**config.mk**
```make
export PLATFORM = asap7
export DESIGN_NAME = mac_vector_acc
export DESIGN_NICKNAME = d
export VERILOG_FILES = /design/src/rtl/mac_vector_acc.sv
export SDC_FILE = /design/constraint.sdc
export NUM_CORES = 1
export LEC_CHECK = 0
export ABC_AREA = 0
export BUFFER_PORTS_ARGS = -buffer_cell BUFx2_ASAP7_75t_R
export CORE_AREA = 1 1 32.4 17
export CORNER = BC
export CTS_BUF_LIST = BUFx4_ASAP7_75t_R
export CTS_CLUSTER_DIAMETER = 30
export DETAILED_ROUTE_END_ITERATION = 7
export DIE_AREA = 0 0 33.4 18
export PLACE_DENSITY = 0.85
export SLEW_MARGIN = 15
export SYNTH_ARGS = -nofsm -noshare
export SYNTH_HDL_FRONTEND = slang
export SYNTH_SLANG_ARGS = --single-unit
```
**constraint.sdc**
```tcl
# times in ps, capacitances in fF
create_clock -name clk -period 1235 [get_ports clk]
set_input_delay 61.75 -clock clk [delete_from_list [all_inputs] [get_ports clk]]
set_output_delay 61.75 -clock clk [all_outputs]
set_load 0.5 [all_outputs]
```
**src/rtl/mac_vector_acc.sv**
```systemverilog
// rtl/mac_vector_acc.sv - multi-lane signed MAC with bias preload, streaming input and requantised held result
// Optional feature macro: MAC_VECTOR_ACC_SAT_EN (saturating narrow and sat_out flags)
module mac_vector_acc #(
    parameter int DATA_WIDTH   = 8,
    parameter int WEIGHT_WIDTH = 8,
    parameter int VECTOR_WIDTH = 4,
    parameter int ACC_WIDTH    = 24,
    parameter int OUTPUT_WIDTH = 16,
    parameter int OUT_SHIFT    = 0,
    parameter int LEN_WIDTH    = 8
) (
    input  logic                                       clk,
    input  logic                                       rst,
    input  logic                                       start,
    input  logic [LEN_WIDTH-1:0]                       len,
    input  logic [VECTOR_WIDTH-1:0][OUTPUT_WIDTH-1:0]  bias_in,
    input  logic                                       in_valid,
    output logic                                       in_ready,
    input  logic [VECTOR_WIDTH-1:0][DATA_WIDTH-1:0]    val_in,
    input  logic [VECTOR_WIDTH-1:0][WEIGHT_WIDTH-1:0]  weight_in,
    output logic                                       out_valid,
    input  logic                                       out_ready,
    output logic [VECTOR_WIDTH-1:0][OUTPUT_WIDTH-1:0]  sum_out,
    output logic [VECTOR_WIDTH-1:0]                    sat_out,
    output logic                                       busy
);

    localparam int PW = DATA_WIDTH + WEIGHT_WIDTH;

    localparam logic [1:0] S_IDLE   = 2'd0;
    localparam logic [1:0] S_ACCUM  = 2'd1;
    localparam logic [1:0] S_DRAIN  = 2'd2;
    localparam logic [1:0] S_OUTPUT = 2'd3;

`ifdef MAC_VECTOR_ACC_SAT_EN
    localparam logic signed [ACC_WIDTH-1:0] SAT_MAX = ACC_WIDTH'((2 ** (OUTPUT_WIDTH - 1)) - 1);
    localparam logic signed [ACC_WIDTH-1:0] SAT_MIN = -SAT_MAX - ACC_WIDTH'(1);
`endif

    logic [1:0]                         state;
    logic [LEN_WIDTH-1:0]               len_q;
    logic [LEN_WIDTH-1:0]               cnt;
    logic                               prod_vld;
    logic signed [PW-1:0]               prod    [VECTOR_WIDTH];
    logic signed [ACC_WIDTH-1:0]        acc     [VECTOR_WIDTH];
    logic signed [ACC_WIDTH-1:0]        shifted [VECTOR_WIDTH];
    logic [VECTOR_WIDTH-1:0][OUTPUT_WIDTH-1:0] narrow_val;
    logic [VECTOR_WIDTH-1:0]            narrow_sat;
    logic                               accept;

    assign in_ready = (state == S_ACCUM);
    assign busy     = (state != S_IDLE);
    assign accept   = in_valid && in_ready;

    // Requantisation: arithmetic shift then either clamp or keep the low bits.
    always_comb begin
        narrow_val = '0;
        narrow_sat = '0;
        for (int i = 0; i < VECTOR_WIDTH; i++) begin
            shifted[i] = acc[i] >>> OUT_SHIFT;
`ifdef MAC_VECTOR_ACC_SAT_EN
            if (shifted[i] > SAT_MAX) begin
                narrow_val[i] = OUTPUT_WIDTH'(SAT_MAX);
                narrow_sat[i] = 1'b1;
            end else if (shifted[i] < SAT_MIN) begin
                narrow_val[i] = OUTPUT_WIDTH'(SAT_MIN);
                narrow_sat[i] = 1'b1;
            end else begin
                narrow_val[i] = OUTPUT_WIDTH'(shifted[i]);
            end
`else
            narrow_val[i] = OUTPUT_WIDTH'(shifted[i]);
`endif
        end
    end

    always_ff @(posedge clk or posedge rst) begin
        if (rst) begin
            state     <= S_IDLE;
            len_q     <= '0;
            cnt       <= '0;
            prod_vld  <= 1'b0;
            out_valid <= 1'b0;
            sum_out   <= '0;
            sat_out   <= '0;
            for (int i = 0; i < VECTOR_WIDTH; i++) begin
                prod[i] <= '0;
                acc[i]  <= '0;
            end
        end else begin
            prod_vld <= accept;
            if (accept) begin
                cnt <= cnt + LEN_WIDTH'(1);
                for (int i = 0; i < VECTOR_WIDTH; i++) begin
                    prod[i] <= $signed(val_in[i]) * $signed(weight_in[i]);
                end
            end
            if (prod_vld) begin
                for (int i = 0; i < VECTOR_WIDTH; i++) begin
                    acc[i] <= acc[i] + ACC_WIDTH'(prod[i]);
                end
            end

            case (state)
                S_IDLE: begin
                    if (start) begin
                        len_q <= len;
                        cnt   <= '0;
                        for (int i = 0; i < VECTOR_WIDTH; i++) begin
                            acc[i] <= ACC_WIDTH'($signed(bias_in[i]));
                        end
                        state <= (len == '0) ? S_DRAIN : S_ACCUM;
                    end
                end
                S_ACCUM: begin
                    if (accept && (cnt == len_q - LEN_WIDTH'(1))) begin
                        state <= S_DRAIN;
                    end
                end
                S_DRAIN: begin
                    state <= S_OUTPUT;
                end
                default: begin
                    // First OUTPUT cycle captures the settled accumulators; then hold until taken.
                    if (!out_valid) begin
                        sum_out   <= narrow_val;
                        sat_out   <= narrow_sat;
                        out_valid <= 1'b1;
                    end else if (out_ready) begin
                        out_valid <= 1'b0;
                        state     <= S_IDLE;
                    end
                end
            endcase
        end
    end

endmodule

```
==> impl_metrics.ini, run 1 <==
[clocking]
numClockSinks = 212
cts_tree = done
clk_pin_slew_ps = 14
cts_max_level = 2
cts-root-to-sink-buffers = 3
clock_latency_ps = 73
num_cts_buffers = 37
root_cell_of_the_clock_tree = BUFx4_ASAP7_75t_R

[detailed_routing]
antenna_violating_nets_remaining = 0
average_routed_wire_per_standard_cell_um = 2.05
detail_route.iter0.violations = 579
detailedRoute.firstPassIterationCount = 4
finalWirelength_um = 6080
routed_via_density = 7.32
routed-via-count = 21700
drcViolationCount = 0

[setup_path]
cp_slowest_stage_delay_ps = 50
reg2reg_slack_ps = 863
worstRegToRegCells = 14
crit_path_top_delay_cell = FAx1_ASAP7_75t_R
start_kind = primary input
timing.critical_path.max_delay_family = adder cells
critical_path.most_common_cell = MAJx2_ASAP7_75t_R
crit_buf_inv = 2
cp_data_required_time_ps = 1301
crit-reg2reg-capture = acc[36]
path_max_fanout = 15
crit_chain = BUFx2 > AND2x2 > XNOR2x2 > FAx1 > XOR2x2 > FAx1 > NOR2x1 > FAx1 > INVx1 > FAx1 > MAJx2 > MAJx2 > MAJx2 > MAJx2 > MAJx2 > MAJx2 > MAJx2 > OR2x2 > AO22x1
critPathArrivalTime_ps = 536
rr_startpoint = prod[17]
worst-setup-path-type = in -> reg
setup.worst_path.end_class = flip-flop

[logic_synthesis]
netlist_area_um2 = 317
synth_sequential_area_ratio = 0.254
syn-mean-instance-area_um2 = 0.129
yosys_register_bits = 212
yosys.area.top_type = DFFASRHQNx1_ASAP7_75t_R
synth.top_cells.by_area = DFFASRHQNx1_ASAP7_75t_R (25%), FAx1_ASAP7_75t_R (13%), XNOR2x2_ASAP7_75t_R (9.0%)
yosys_warnings = 1
synth_top_area_frac = 0.254
synth.lib_cells_used.distinct = 45
async_set_or_reset_register_ratio_after_synthesis = 1.00
synth-main-ff-cell = DFFASRHQNx1_ASAP7_75t_R
post_synthesis_cells = 2462

[final_layout]
antennaDiodeCount = 0
area_delta_synth_final_pct = 8.08
finalNetCount = 3131
drive_gt1_frac = 0.421
final.fill_count = 2511

[outcome]
status = finished, final reports clean

[floorplan]
num_io_pins = 212
core_area_um2 = 491
die_h_um = 18
die-area_um2 = 601
die_width_um = 33.4
initial_utilization = 0.644
row_count = 58

[placement]
dp.final_hpwl_um = 4720
place.port_buffers = 207
place_congestion = 0.560

[sta]
fin_crit_ps = 470
timing.hold.ws_ps = 2.72
max_clock_freq_mhz = 2130
worstMarginPinSlew_ps = 225
setup_repair_after_global_routing_missed_its_margin = no
max-slew-margin-rel = 0.297
final-hold-violation-count = 0
setup-tns-final_ps = 0
worst_clock_skew_ps = 7.17
layout_worst_path_cycle_share = 0.381
setup_violations = 0
maxSlewViolCount = 0

[pwr]
power.static_leakage_nw = 218
cellPowerDensity_nw_per_um2 = 7610
vdd_ir_drop_max_uv = 2420
totalPowerFinal_mw = 2.60

[global_routing]
grt_first_pass_wirelength_um = 9900
largest_net_degree_at_the_start_of_global_routing = 69
grt.overflow.total = 0
groute.usage.overall = 0.124
first_global_vias = 20100

[hold_path]
hold_path.startpoint = bias_in[13]
min-delay-path-class = in -> reg
min_path_cells = 2
whs_endpoint = acc[85]

[job]
maxCapViolCount = 0
-- routing by layer --
| layer | global-route usage | vias to the layer above | routed length, µm |
|---|---|---|---|
| M1 | - | 7768 | - |
| M2 | 0.317 | 12200 | 2190 |
| M4 | 0.0279 | 235 | 804 |
| M5 | 0.0268 | 4 | 222 |
| M6 | 0 | 0 | 1 |
| M7 | 0 | - | 0 |
| M3 | 0.238 | 1541 | 2870 |
-- per-stage QoR --
step	cells	util	setup WS (ps)	cell area (µm²)
floorplan	2676	-	706	326
global placement	2883	0.681	699	335
detailed placement	2883	0.681	694	335
CTS	2952	0.694	769	341
global route	2965	0.696	756	342
finish	2965	0.696	765	342
-- area by class of cell --
class                      count  area, µm²  area share
inverter                     384       16.9      0.0493
tie                          216       9.45      0.0276
clock buffer                  53       5.41      0.0158
timing repair buffer         235       17.3      0.0505
multi-input combinational   1707        208       0.607
clock inverter                12      0.744     0.00217
sequential                   212       80.4       0.235
tap                          146       4.26      0.0124
-- timing repair --
action	CTS	global route
resized for setup	0	0
hold endpoints to repair	4	13
setup buffers	0	0
hold buffers	4	13
-- kinds of logic (layout without fill, tap and decap cells) --
| kind of cell | count (synthesis) | in the layout | synth area share |
|---|---|---|---|
| buffers and inverters | 541 | 684 | 0.0901 |
| adders and majority gates | 296 | 296 | 0.168 |
| other | 2 | 216 | 0.000276 |
| xor gates and xnor gates | 283 | 283 | 0.144 |
| AOI/OAI and AO/OA | 407 | 407 | 0.142 |
| and+or+nand+nor | 721 | 721 | 0.202 |
| DFF | 212 | 212 | 0.254 |
-- power by group --
part / total [mW] / internal [mW] / leakage, nW / switching [mW]
Combinational: 1.76 / 1.01 / 188 / 0.751
Clock: 0.206 / 0.104 / 4.47 / 0.102
Sequential: 0.634 / 0.450 / 25.3 / 0.183
-- registers in the layout (all words and copies together), names as in the netlist --
| register | count |
|---|---|
| out_valid | 1 |
| prod | 64 |
| prod_vld | 1 |
| cnt | 8 |
| acc | 64 |
| len_q | 8 |
| state | 2 |
| sum_out | 64 |
-- placed cells by master (no fill, tap or decap), types with 14 or more instances in the layout --
cell	count
AND2x2_ASAP7_75t_R	302
OR2x2_ASAP7_75t_R	35
AND4x1_ASAP7_75t_R	24
AO21x1_ASAP7_75t_R	111
BUFx4_ASAP7_75t_R	53
INVx1_ASAP7_75t_R	381
OA22x2_ASAP7_75t_R	14
XNOR2x2_ASAP7_75t_R	177
NAND2x1_ASAP7_75t_R	143
XOR2x2_ASAP7_75t_R	103
OR3x1_ASAP7_75t_R	36
OAI21x1_ASAP7_75t_R	30
AND3x1_ASAP7_75t_R	104
BUFx2_ASAP7_75t_R	224
DFFASRHQNx1_ASAP7_75t_R	212
NOR2x1_ASAP7_75t_R	54
MAJx2_ASAP7_75t_R	99
OA211x2_ASAP7_75t_R	49
TIEHIx1_ASAP7_75t_R	212
OA21x2_ASAP7_75t_R	82
AOI21x1_ASAP7_75t_R	84
FAx1_ASAP7_75t_R	197
-- cell usage after synthesis (4+ instances only) --
cell                     count
AND4x1_ASAP7_75t_R          24
AND2x2_ASAP7_75t_R         302
BUFx2_ASAP7_75t_R          146
AOI22x1_ASAP7_75t_R          4
OAI22x1_ASAP7_75t_R          5
INVx1_ASAP7_75t_R          382
AO221x1_ASAP7_75t_R          7
AOI21x1_ASAP7_75t_R         84
AO21x1_ASAP7_75t_R         111
XOR2x2_ASAP7_75t_R         103
FAx1_ASAP7_75t_R           197
AND3x1_ASAP7_75t_R         105
OR3x1_ASAP7_75t_R           36
OR4x1_ASAP7_75t_R            8
OR3x2_ASAP7_75t_R            4
OAI21x1_ASAP7_75t_R         30
OA21x2_ASAP7_75t_R          82
OA222x2_ASAP7_75t_R          4
NOR2x1_ASAP7_75t_R          55
OR2x2_ASAP7_75t_R           35
XNOR2x2_ASAP7_75t_R        177
OA211x2_ASAP7_75t_R         49
NAND2x1_ASAP7_75t_R        145
DFFASRHQNx1_ASAP7_75t_R    212
MAJx2_ASAP7_75t_R           99
BUFx3_ASAP7_75t_R            8
OA221x2_ASAP7_75t_R          4
OA22x2_ASAP7_75t_R          14
AO22x1_ASAP7_75t_R           4
-- worst max path at each step --
stage / to / slack (ps) / cells after the start / start
finish: prod[31] / 765 / 19 / weight_in[16]
global route: prod[31] / 756 / 19 / weight_in[16]
CTS: prod[31] / 769 / 19 / weight_in[16]
detailed placement: prod[31] / 694 / 19 / weight_in[16]
global placement: prod[31] / 699 / 19 / weight_in[16]
floorplan: prod[31] / 706 / 20 / weight_in[16]
-- worst register-to-register path: cells and delay by family (launching register included) --
kind | cells | stage delay (ps)
xor gates and xnor gates | 2 | 44
DFF | 1 | 61
AOI/OAI and AO/OA | 5 | 109
buffers and inverters | 1 | 12
and+or+nand+nor | 2 | 40
adders and majority gates | 4 | 93
Note: power is estimated with default switching activity, not from simulation.
==> run 2, diff against run 1 <==
--- a/config.mk
+++ b/config.mk
@@ -7,13 +7,13 @@
 export LEC_CHECK = 0
 export ABC_AREA = 0
 export BUFFER_PORTS_ARGS = -buffer_cell BUFx2_ASAP7_75t_R
-export CORE_AREA = 1 1 32.4 17
+export CORE_AREA = 1 1 34.8 18.2
 export CORNER = BC
 export CTS_BUF_LIST = BUFx4_ASAP7_75t_R
 export CTS_CLUSTER_DIAMETER = 30
 export DETAILED_ROUTE_END_ITERATION = 7
-export DIE_AREA = 0 0 33.4 18
-export PLACE_DENSITY = 0.85
+export DIE_AREA = 0 0 35.8 19.2
+export PLACE_DENSITY = 0.78
 export SLEW_MARGIN = 15
 export SYNTH_ARGS = -nofsm -noshare
 export SYNTH_HDL_FRONTEND = slang
==> constraint.sdc (replaced) <==
# times in ps, capacitances in fF
create_clock -name clk -period 410 [get_ports clk]
set_input_delay 20.5 -clock clk [delete_from_list [all_inputs] [get_ports clk]]
set_output_delay 20.5 -clock clk [all_outputs]
set_load 0.5 [all_outputs]
==> impl_metrics.ini, run 2 (synthesis gave the netlist of run 1 again) <==
[outcome]
status = finished, final reports clean

[floorplan]
core_area_um2 = 574
num_io_pins = 212
die-area_um2 = 687
die_h_um = 19.2
die_width_um = 35.8
initial_utilization = 0.551
row_count = 63

[setup_path]
path_max_fanout = 11
cp_slowest_stage_delay_ps = 42
worst-setup-path-type = in -> reg
critPathArrivalTime_ps = 471
crit_buf_inv = 6
crit_chain = BUFx2 > AND2x2 > FAx1 > INVx1 > FAx1 > INVx1 > FAx1 > INVx1 > FAx1 > BUFx3 > BUFx3 > MAJx2 > MAJx2 > MAJx2 > MAJx2 > MAJx2 > MAJx2 > MAJx2 > OA21x2 > AO21x2
cp_data_required_time_ps = 473
crit_path_top_delay_cell = FAx1_ASAP7_75t_R
timing.critical_path.max_delay_family = adder cells
critical_path.most_common_cell = MAJx2_ASAP7_75t_R
start_kind = primary input
setup.worst_path.end_class = flip-flop

[clocking]
root_cell_of_the_clock_tree = BUFx4_ASAP7_75t_R
cts_max_level = 2
cts_tree = done
cts-root-to-sink-buffers = 3
num_cts_buffers = 34
numClockSinks = 212
clk_pin_slew_ps = 14
clock_latency_ps = 72
cts-resized-gates = 0

[global_routing]
first_global_vias = 23600
grt_first_pass_wirelength_um = 11500
groute.usage.overall = 0.126
grt.overflow.total = 0
largest_net_degree_at_the_start_of_global_routing = 74

[placement]
post_dp_cell_area_um2 = 359
place_congestion = 0.607
dp_worst_setup_slack_ps = -77.8
dp.final_hpwl_um = 5400
place.port_buffers = 207

[final_layout]
reg.largest.list = acc: 64 flops, prod: 64 flops, sum_out: 64 flops
drive_gt1_frac = 0.507
antennaDiodeCount = 0
finalNetCount = 3616
mostFrequentLayoutCell = BUFx2_ASAP7_75t_R
mostFrequentLayoutCells = BUFx2_ASAP7_75t_R (469), INVx1_ASAP7_75t_R (379), AND2x2_ASAP7_75t_R (280)
area_delta_synth_final_pct = 21.2
stdcell_area_um2 = 384

[sta]
setup-tns-final_ps = 0
max_clock_freq_mhz = 2450
setup_slack_ps = 1.93
max-slew-margin-rel = 0.370
layout_worst_path_cycle_share = 0.995
maxSlewViolCount = 0
fin_crit_ps = 408
setup_violations = 0
timing.hold.ws_ps = 4.90
worst_clock_skew_ps = 4.86
worstMarginPinSlew_ps = 202
final-hold-violation-count = 0

[hold_path]
min-delay-path-class = in -> reg

[detailed_routing]
detail_route.iter0.violations = 496
drcViolationCount = 0
detailedRoute.firstPassIterationCount = 6
antenna_violating_nets_remaining = 0
routed_via_density = 7.01
finalWirelength_um = 7020
routed-via-count = 24200
average_routed_wire_per_standard_cell_um = 2.03

[pwr]
p_int_mw = 5.11
share_seq_of_total_power = 0.225
part_of_the_total_power_dissipated_in_combinational_logic = 0.705
cellPowerDensity_nw_per_um2 = 21800
vdd_ir_drop_max_uv = 6730
net-switching-power_mw = 3.26
switching_share = 0.389
power.static_leakage_nw = 251
power.share.clock = 0.070

[job]
maxCapViolCount = 0
run 2: power groups by stage:
stage | clock network [mW] | registers [mW] | logic (mW)
finish | 0.582 | 1.88 | 5.90
global route | 0.614 | 1.92 | 6.13
detailed placement | 0 | 1.90 | 5.69
CTS | 0.585 | 1.88 | 5.87
floorplan | 0 | 1.75 | 4.98
global placement | 0 | 1.88 | 5.61
run 2: path summary, 6_finish.rpt:
check / from / end / slack (ps) / cells past startpoint
max in group asynchronous: rst / sum_out[35] / 282 / 8
max: weight_in[11] / prod[47] / 2 / 20
min in group asynchronous: rst / sum_out[53] / 5 / 6
max reg2reg: acc[49] / acc[60] / 44 / 14
min: weight_in[0] / prod[48] / 5 / 4
min reg2reg: sum_out[33] / sum_out[33] / 39 / 1
run 2: tightest hold or removal path, delay by kind of cell:
family,cells,cell delay [ps]
AND/OR/NAND/NOR,1,13
buffers and inverters,2,39
AO/OA/AOI/OAI,1,13
run 2: final cells by class:
cell class	instances	area [µm²]
multi-input combinational	1707	209
fill	2956	190
sequential	212	80.4
timing repair buffer	723	57.7
inverter	384	16.9
tie	216	9.45
clock buffer	51	5.21
tap	158	4.61
clock inverter	3	0.175
run 2: metrics by stage:
step | total power [mW] | cells | util
2_1_floorplan | 6.74 | 2676 | -
3_3_place_gp | 7.50 | 3132 | 0.624
3_5_place_dp | 7.59 | 3132 | 0.624
4_1_cts | 8.34 | 3449 | 0.667
5_1_grt | 8.66 | 3454 | 0.668
6_report | 8.37 | 3454 | 0.668
run 2: what timing repair did:
item,in CTS,in global routing
pin swaps,1,16
setup buffers,1,4
hold endpoints to repair,127,20
cloned,0,0
endpoints found under the setup margin,1,8
hold buffers,262,2
run 2: routing by layer:
metal | global-route usage | share of wire | vias up | wire (µm)
M1 | - | - | 8731 | -
M2 | 0.300 | 0.35 | 13600 | 2430
M3 | 0.265 | 0.50 | 1690 | 3540
M4 | 0.0253 | 0.12 | 245 | 824
M5 | 0.0210 | 0.031 | 0 | 216
M6 | 0 | 0 | 0 | 0
M7 | 0 | 0 | - | 0
==> run 3, diff against run 2 <==
--- a/config.mk
+++ b/config.mk
@@ -14,6 +14,8 @@
 export DETAILED_ROUTE_END_ITERATION = 7
 export DIE_AREA = 0 0 35.8 19.2
 export PLACE_DENSITY = 0.78
+export RECOVER_POWER = 100
+export SETUP_SLACK_MARGIN = 30.0
 export SLEW_MARGIN = 15
 export SYNTH_ARGS = -nofsm -noshare
 export SYNTH_HDL_FRONTEND = slang
==> impl_metrics.ini, run 3 (synthesis gave the netlist of run 1 again) <==
[outcome]
status = finished, violations left
violations = capacitance limit, slew limit

[sta]
setup_repair_after_global_routing_missed_its_margin = yes
worst_clock_skew_ps = 4.88
setup_slack_ps = 11.6
max-slew-margin-rel = -0.337
timing.hold.ws_ps = 7.65
max_clock_freq_mhz = 2510
setup_violations = 0
setup-tns-final_ps = 0
maxSlewViolCount = 90
worstMarginPinSlew_ps = 428
fin_crit_ps = 398
layout_worst_path_cycle_share = 0.972
final-hold-violation-count = 0

[detailed_routing]
routed_via_density = 6.99
finalWirelength_um = 7150
average_routed_wire_per_standard_cell_um = 2.04
m2Wirelength_um = 2510
dr_wl_m3_um = 3590
routed-wl-m4_um = 829
drcViolationCount = 0
detail_route.iter0.violations = 513
detailedRoute.firstPassIterationCount = 4
antenna_violating_nets_remaining = 0
routed-via-count = 24500

[placement]
post_dp_cell_area_um2 = 358
place.port_buffers = 207
place_congestion = 0.606
dp.final_hpwl_um = 5430
dp_worst_setup_slack_ps = -78.5

[final_layout]
mostFrequentLayoutCell = BUFx2_ASAP7_75t_R
area_delta_synth_final_pct = 23.3
stdcell_area_um2 = 390
antennaDiodeCount = 0
mostFrequentLayoutCells = BUFx2_ASAP7_75t_R (459), INVx1_ASAP7_75t_R (380), AND2x2_ASAP7_75t_R (266), BUFx3_ASAP7_75t_R (266)
reg.largest.list = acc: 64 flops, prod: 64 flops, sum_out: 64 flops
finalNetCount = 3664
drive_gt1_frac = 0.514

[floorplan]
core_area_um2 = 574
die-area_um2 = 687
row_count = 63
die_h_um = 19.2
initial_utilization = 0.551
die_width_um = 35.8
num_io_pins = 212

[global_routing]
largest_net_degree_at_the_start_of_global_routing = 91
first_global_vias = 23900
groute.usage.overall = 0.127
grt_first_pass_wirelength_um = 11600
grt.overflow.total = 0

[pwr]
part_of_the_total_power_dissipated_in_combinational_logic = 0.712
switching_share = 0.388
power.share.clock = 0.065
cellPowerDensity_nw_per_um2 = 21700
p_int_mw = 5.18
share_seq_of_total_power = 0.223
vdd_ir_drop_max_uv = 6440
power.static_leakage_nw = 258
net-switching-power_mw = 3.28

[hold_path]
min-delay-path-class = in -> reg

[setup_path]
path_max_fanout = 3
critPathArrivalTime_ps = 461
start_kind = primary input
cp_data_required_time_ps = 473
setup.worst_path.end_class = flip-flop
worst-setup-path-type = in -> reg

[job]
maxCapViolCount = 1

[clocking]
clock_latency_ps = 70
cts_max_level = 2
clk_pin_slew_ps = 14
root_cell_of_the_clock_tree = BUFx4_ASAP7_75t_R
numClockSinks = 212
cts-root-to-sink-buffers = 3
cts_tree = done
num_cts_buffers = 35
[run 3: worst max-delay path, cell delays in order]
cell	delay (ps)
BUFx12f_ASAP7_75t_R	10
BUFx6f_ASAP7_75t_R	11
AND2x2_ASAP7_75t_R	15
MAJx2_ASAP7_75t_R	23
FAx1_ASAP7_75t_R	49
XOR2x2_ASAP7_75t_R	36
FAx1_ASAP7_75t_R	31
INVx1_ASAP7_75t_R	13
FAx1_ASAP7_75t_R	21
INVx1_ASAP7_75t_R	15
FAx1_ASAP7_75t_R	21
MAJx2_ASAP7_75t_R	26
MAJx2_ASAP7_75t_R	23
MAJx2_ASAP7_75t_R	22
MAJx2_ASAP7_75t_R	22
MAJx2_ASAP7_75t_R	21
MAJx2_ASAP7_75t_R	22
MAJx2_ASAP7_75t_R	21
OA21x2_ASAP7_75t_R	17
AO21x2_ASAP7_75t_R	17
[run 3: final timing paths]
path | start | endpoint | slack, ps | cells after the start
max in group asynchronous | rst | prod[52] | 234 | 7
min reg2reg | sum_out[60] | sum_out[60] | 39 | 1
min in group asynchronous | rst | sum_out[26] | 38 | 6
min | bias_in[39] | acc[31] | 8 | 7
max | val_in[8] | prod[47] | 12 | 20
max reg2reg | state[0] | prod[30] | 30 | 6
[run 3: cell type report]
class | count | area (µm²)
Multi-Input combinational cell | 1707 | 210
Fill cell | 2836 | 184
Sequential cell | 212 | 80.4
Timing Repair Buffer | 770 | 63.7
Inverter | 384 | 16.9
Tie cell | 216 | 9.45
Tap cell | 158 | 4.61
Clock buffer | 44 | 4.49
Clock inverter | 9 | 0.525
[run 3: power groups by stage]
stage,clock network (mW),registers [mW],logic [mW]
2_1_floorplan,0,1.75,4.98
3_3_place_gp,0,1.89,5.60
3_5_place_dp,0,1.91,5.68
4_1_cts,0.550,1.89,5.97
5_1_grt,0.583,1.92,6.24
6_report,0.546,1.89,6.03
[run 3: routing by layer]
metal  share of wire  vias to the layer above  global-route usage
M4              0.12                      244              0.0278
M6                 0                        0                   0
M5             0.031                        0              0.0224
M2              0.35                    13600               0.300
M1                 -                     8826                   -
M3              0.50                     1745               0.269
M7                 0                        -                   0
[run 3: through the flow]
step	utilization	power, mW	std cells
6_report	0.680	8.47	3500
2_1_floorplan	-	6.74	2676
4_1_cts	0.676	8.40	3478
5_1_grt	0.680	8.75	3500
3_5_place_dp	0.624	7.58	3127
3_3_place_gp	0.624	7.49	3127
[run 3: timing repair]
| item | CTS | global route |
|---|---|---|
| pin swaps | 71 | 80 |
| hold endpoints to repair | 129 | 0 |
| hold buffers | 265 | 0 |
| setup buffers | 33 | 22 |
| setup endpoints to repair | 13 | 14 |
| resized for setup | 76 | 52 |
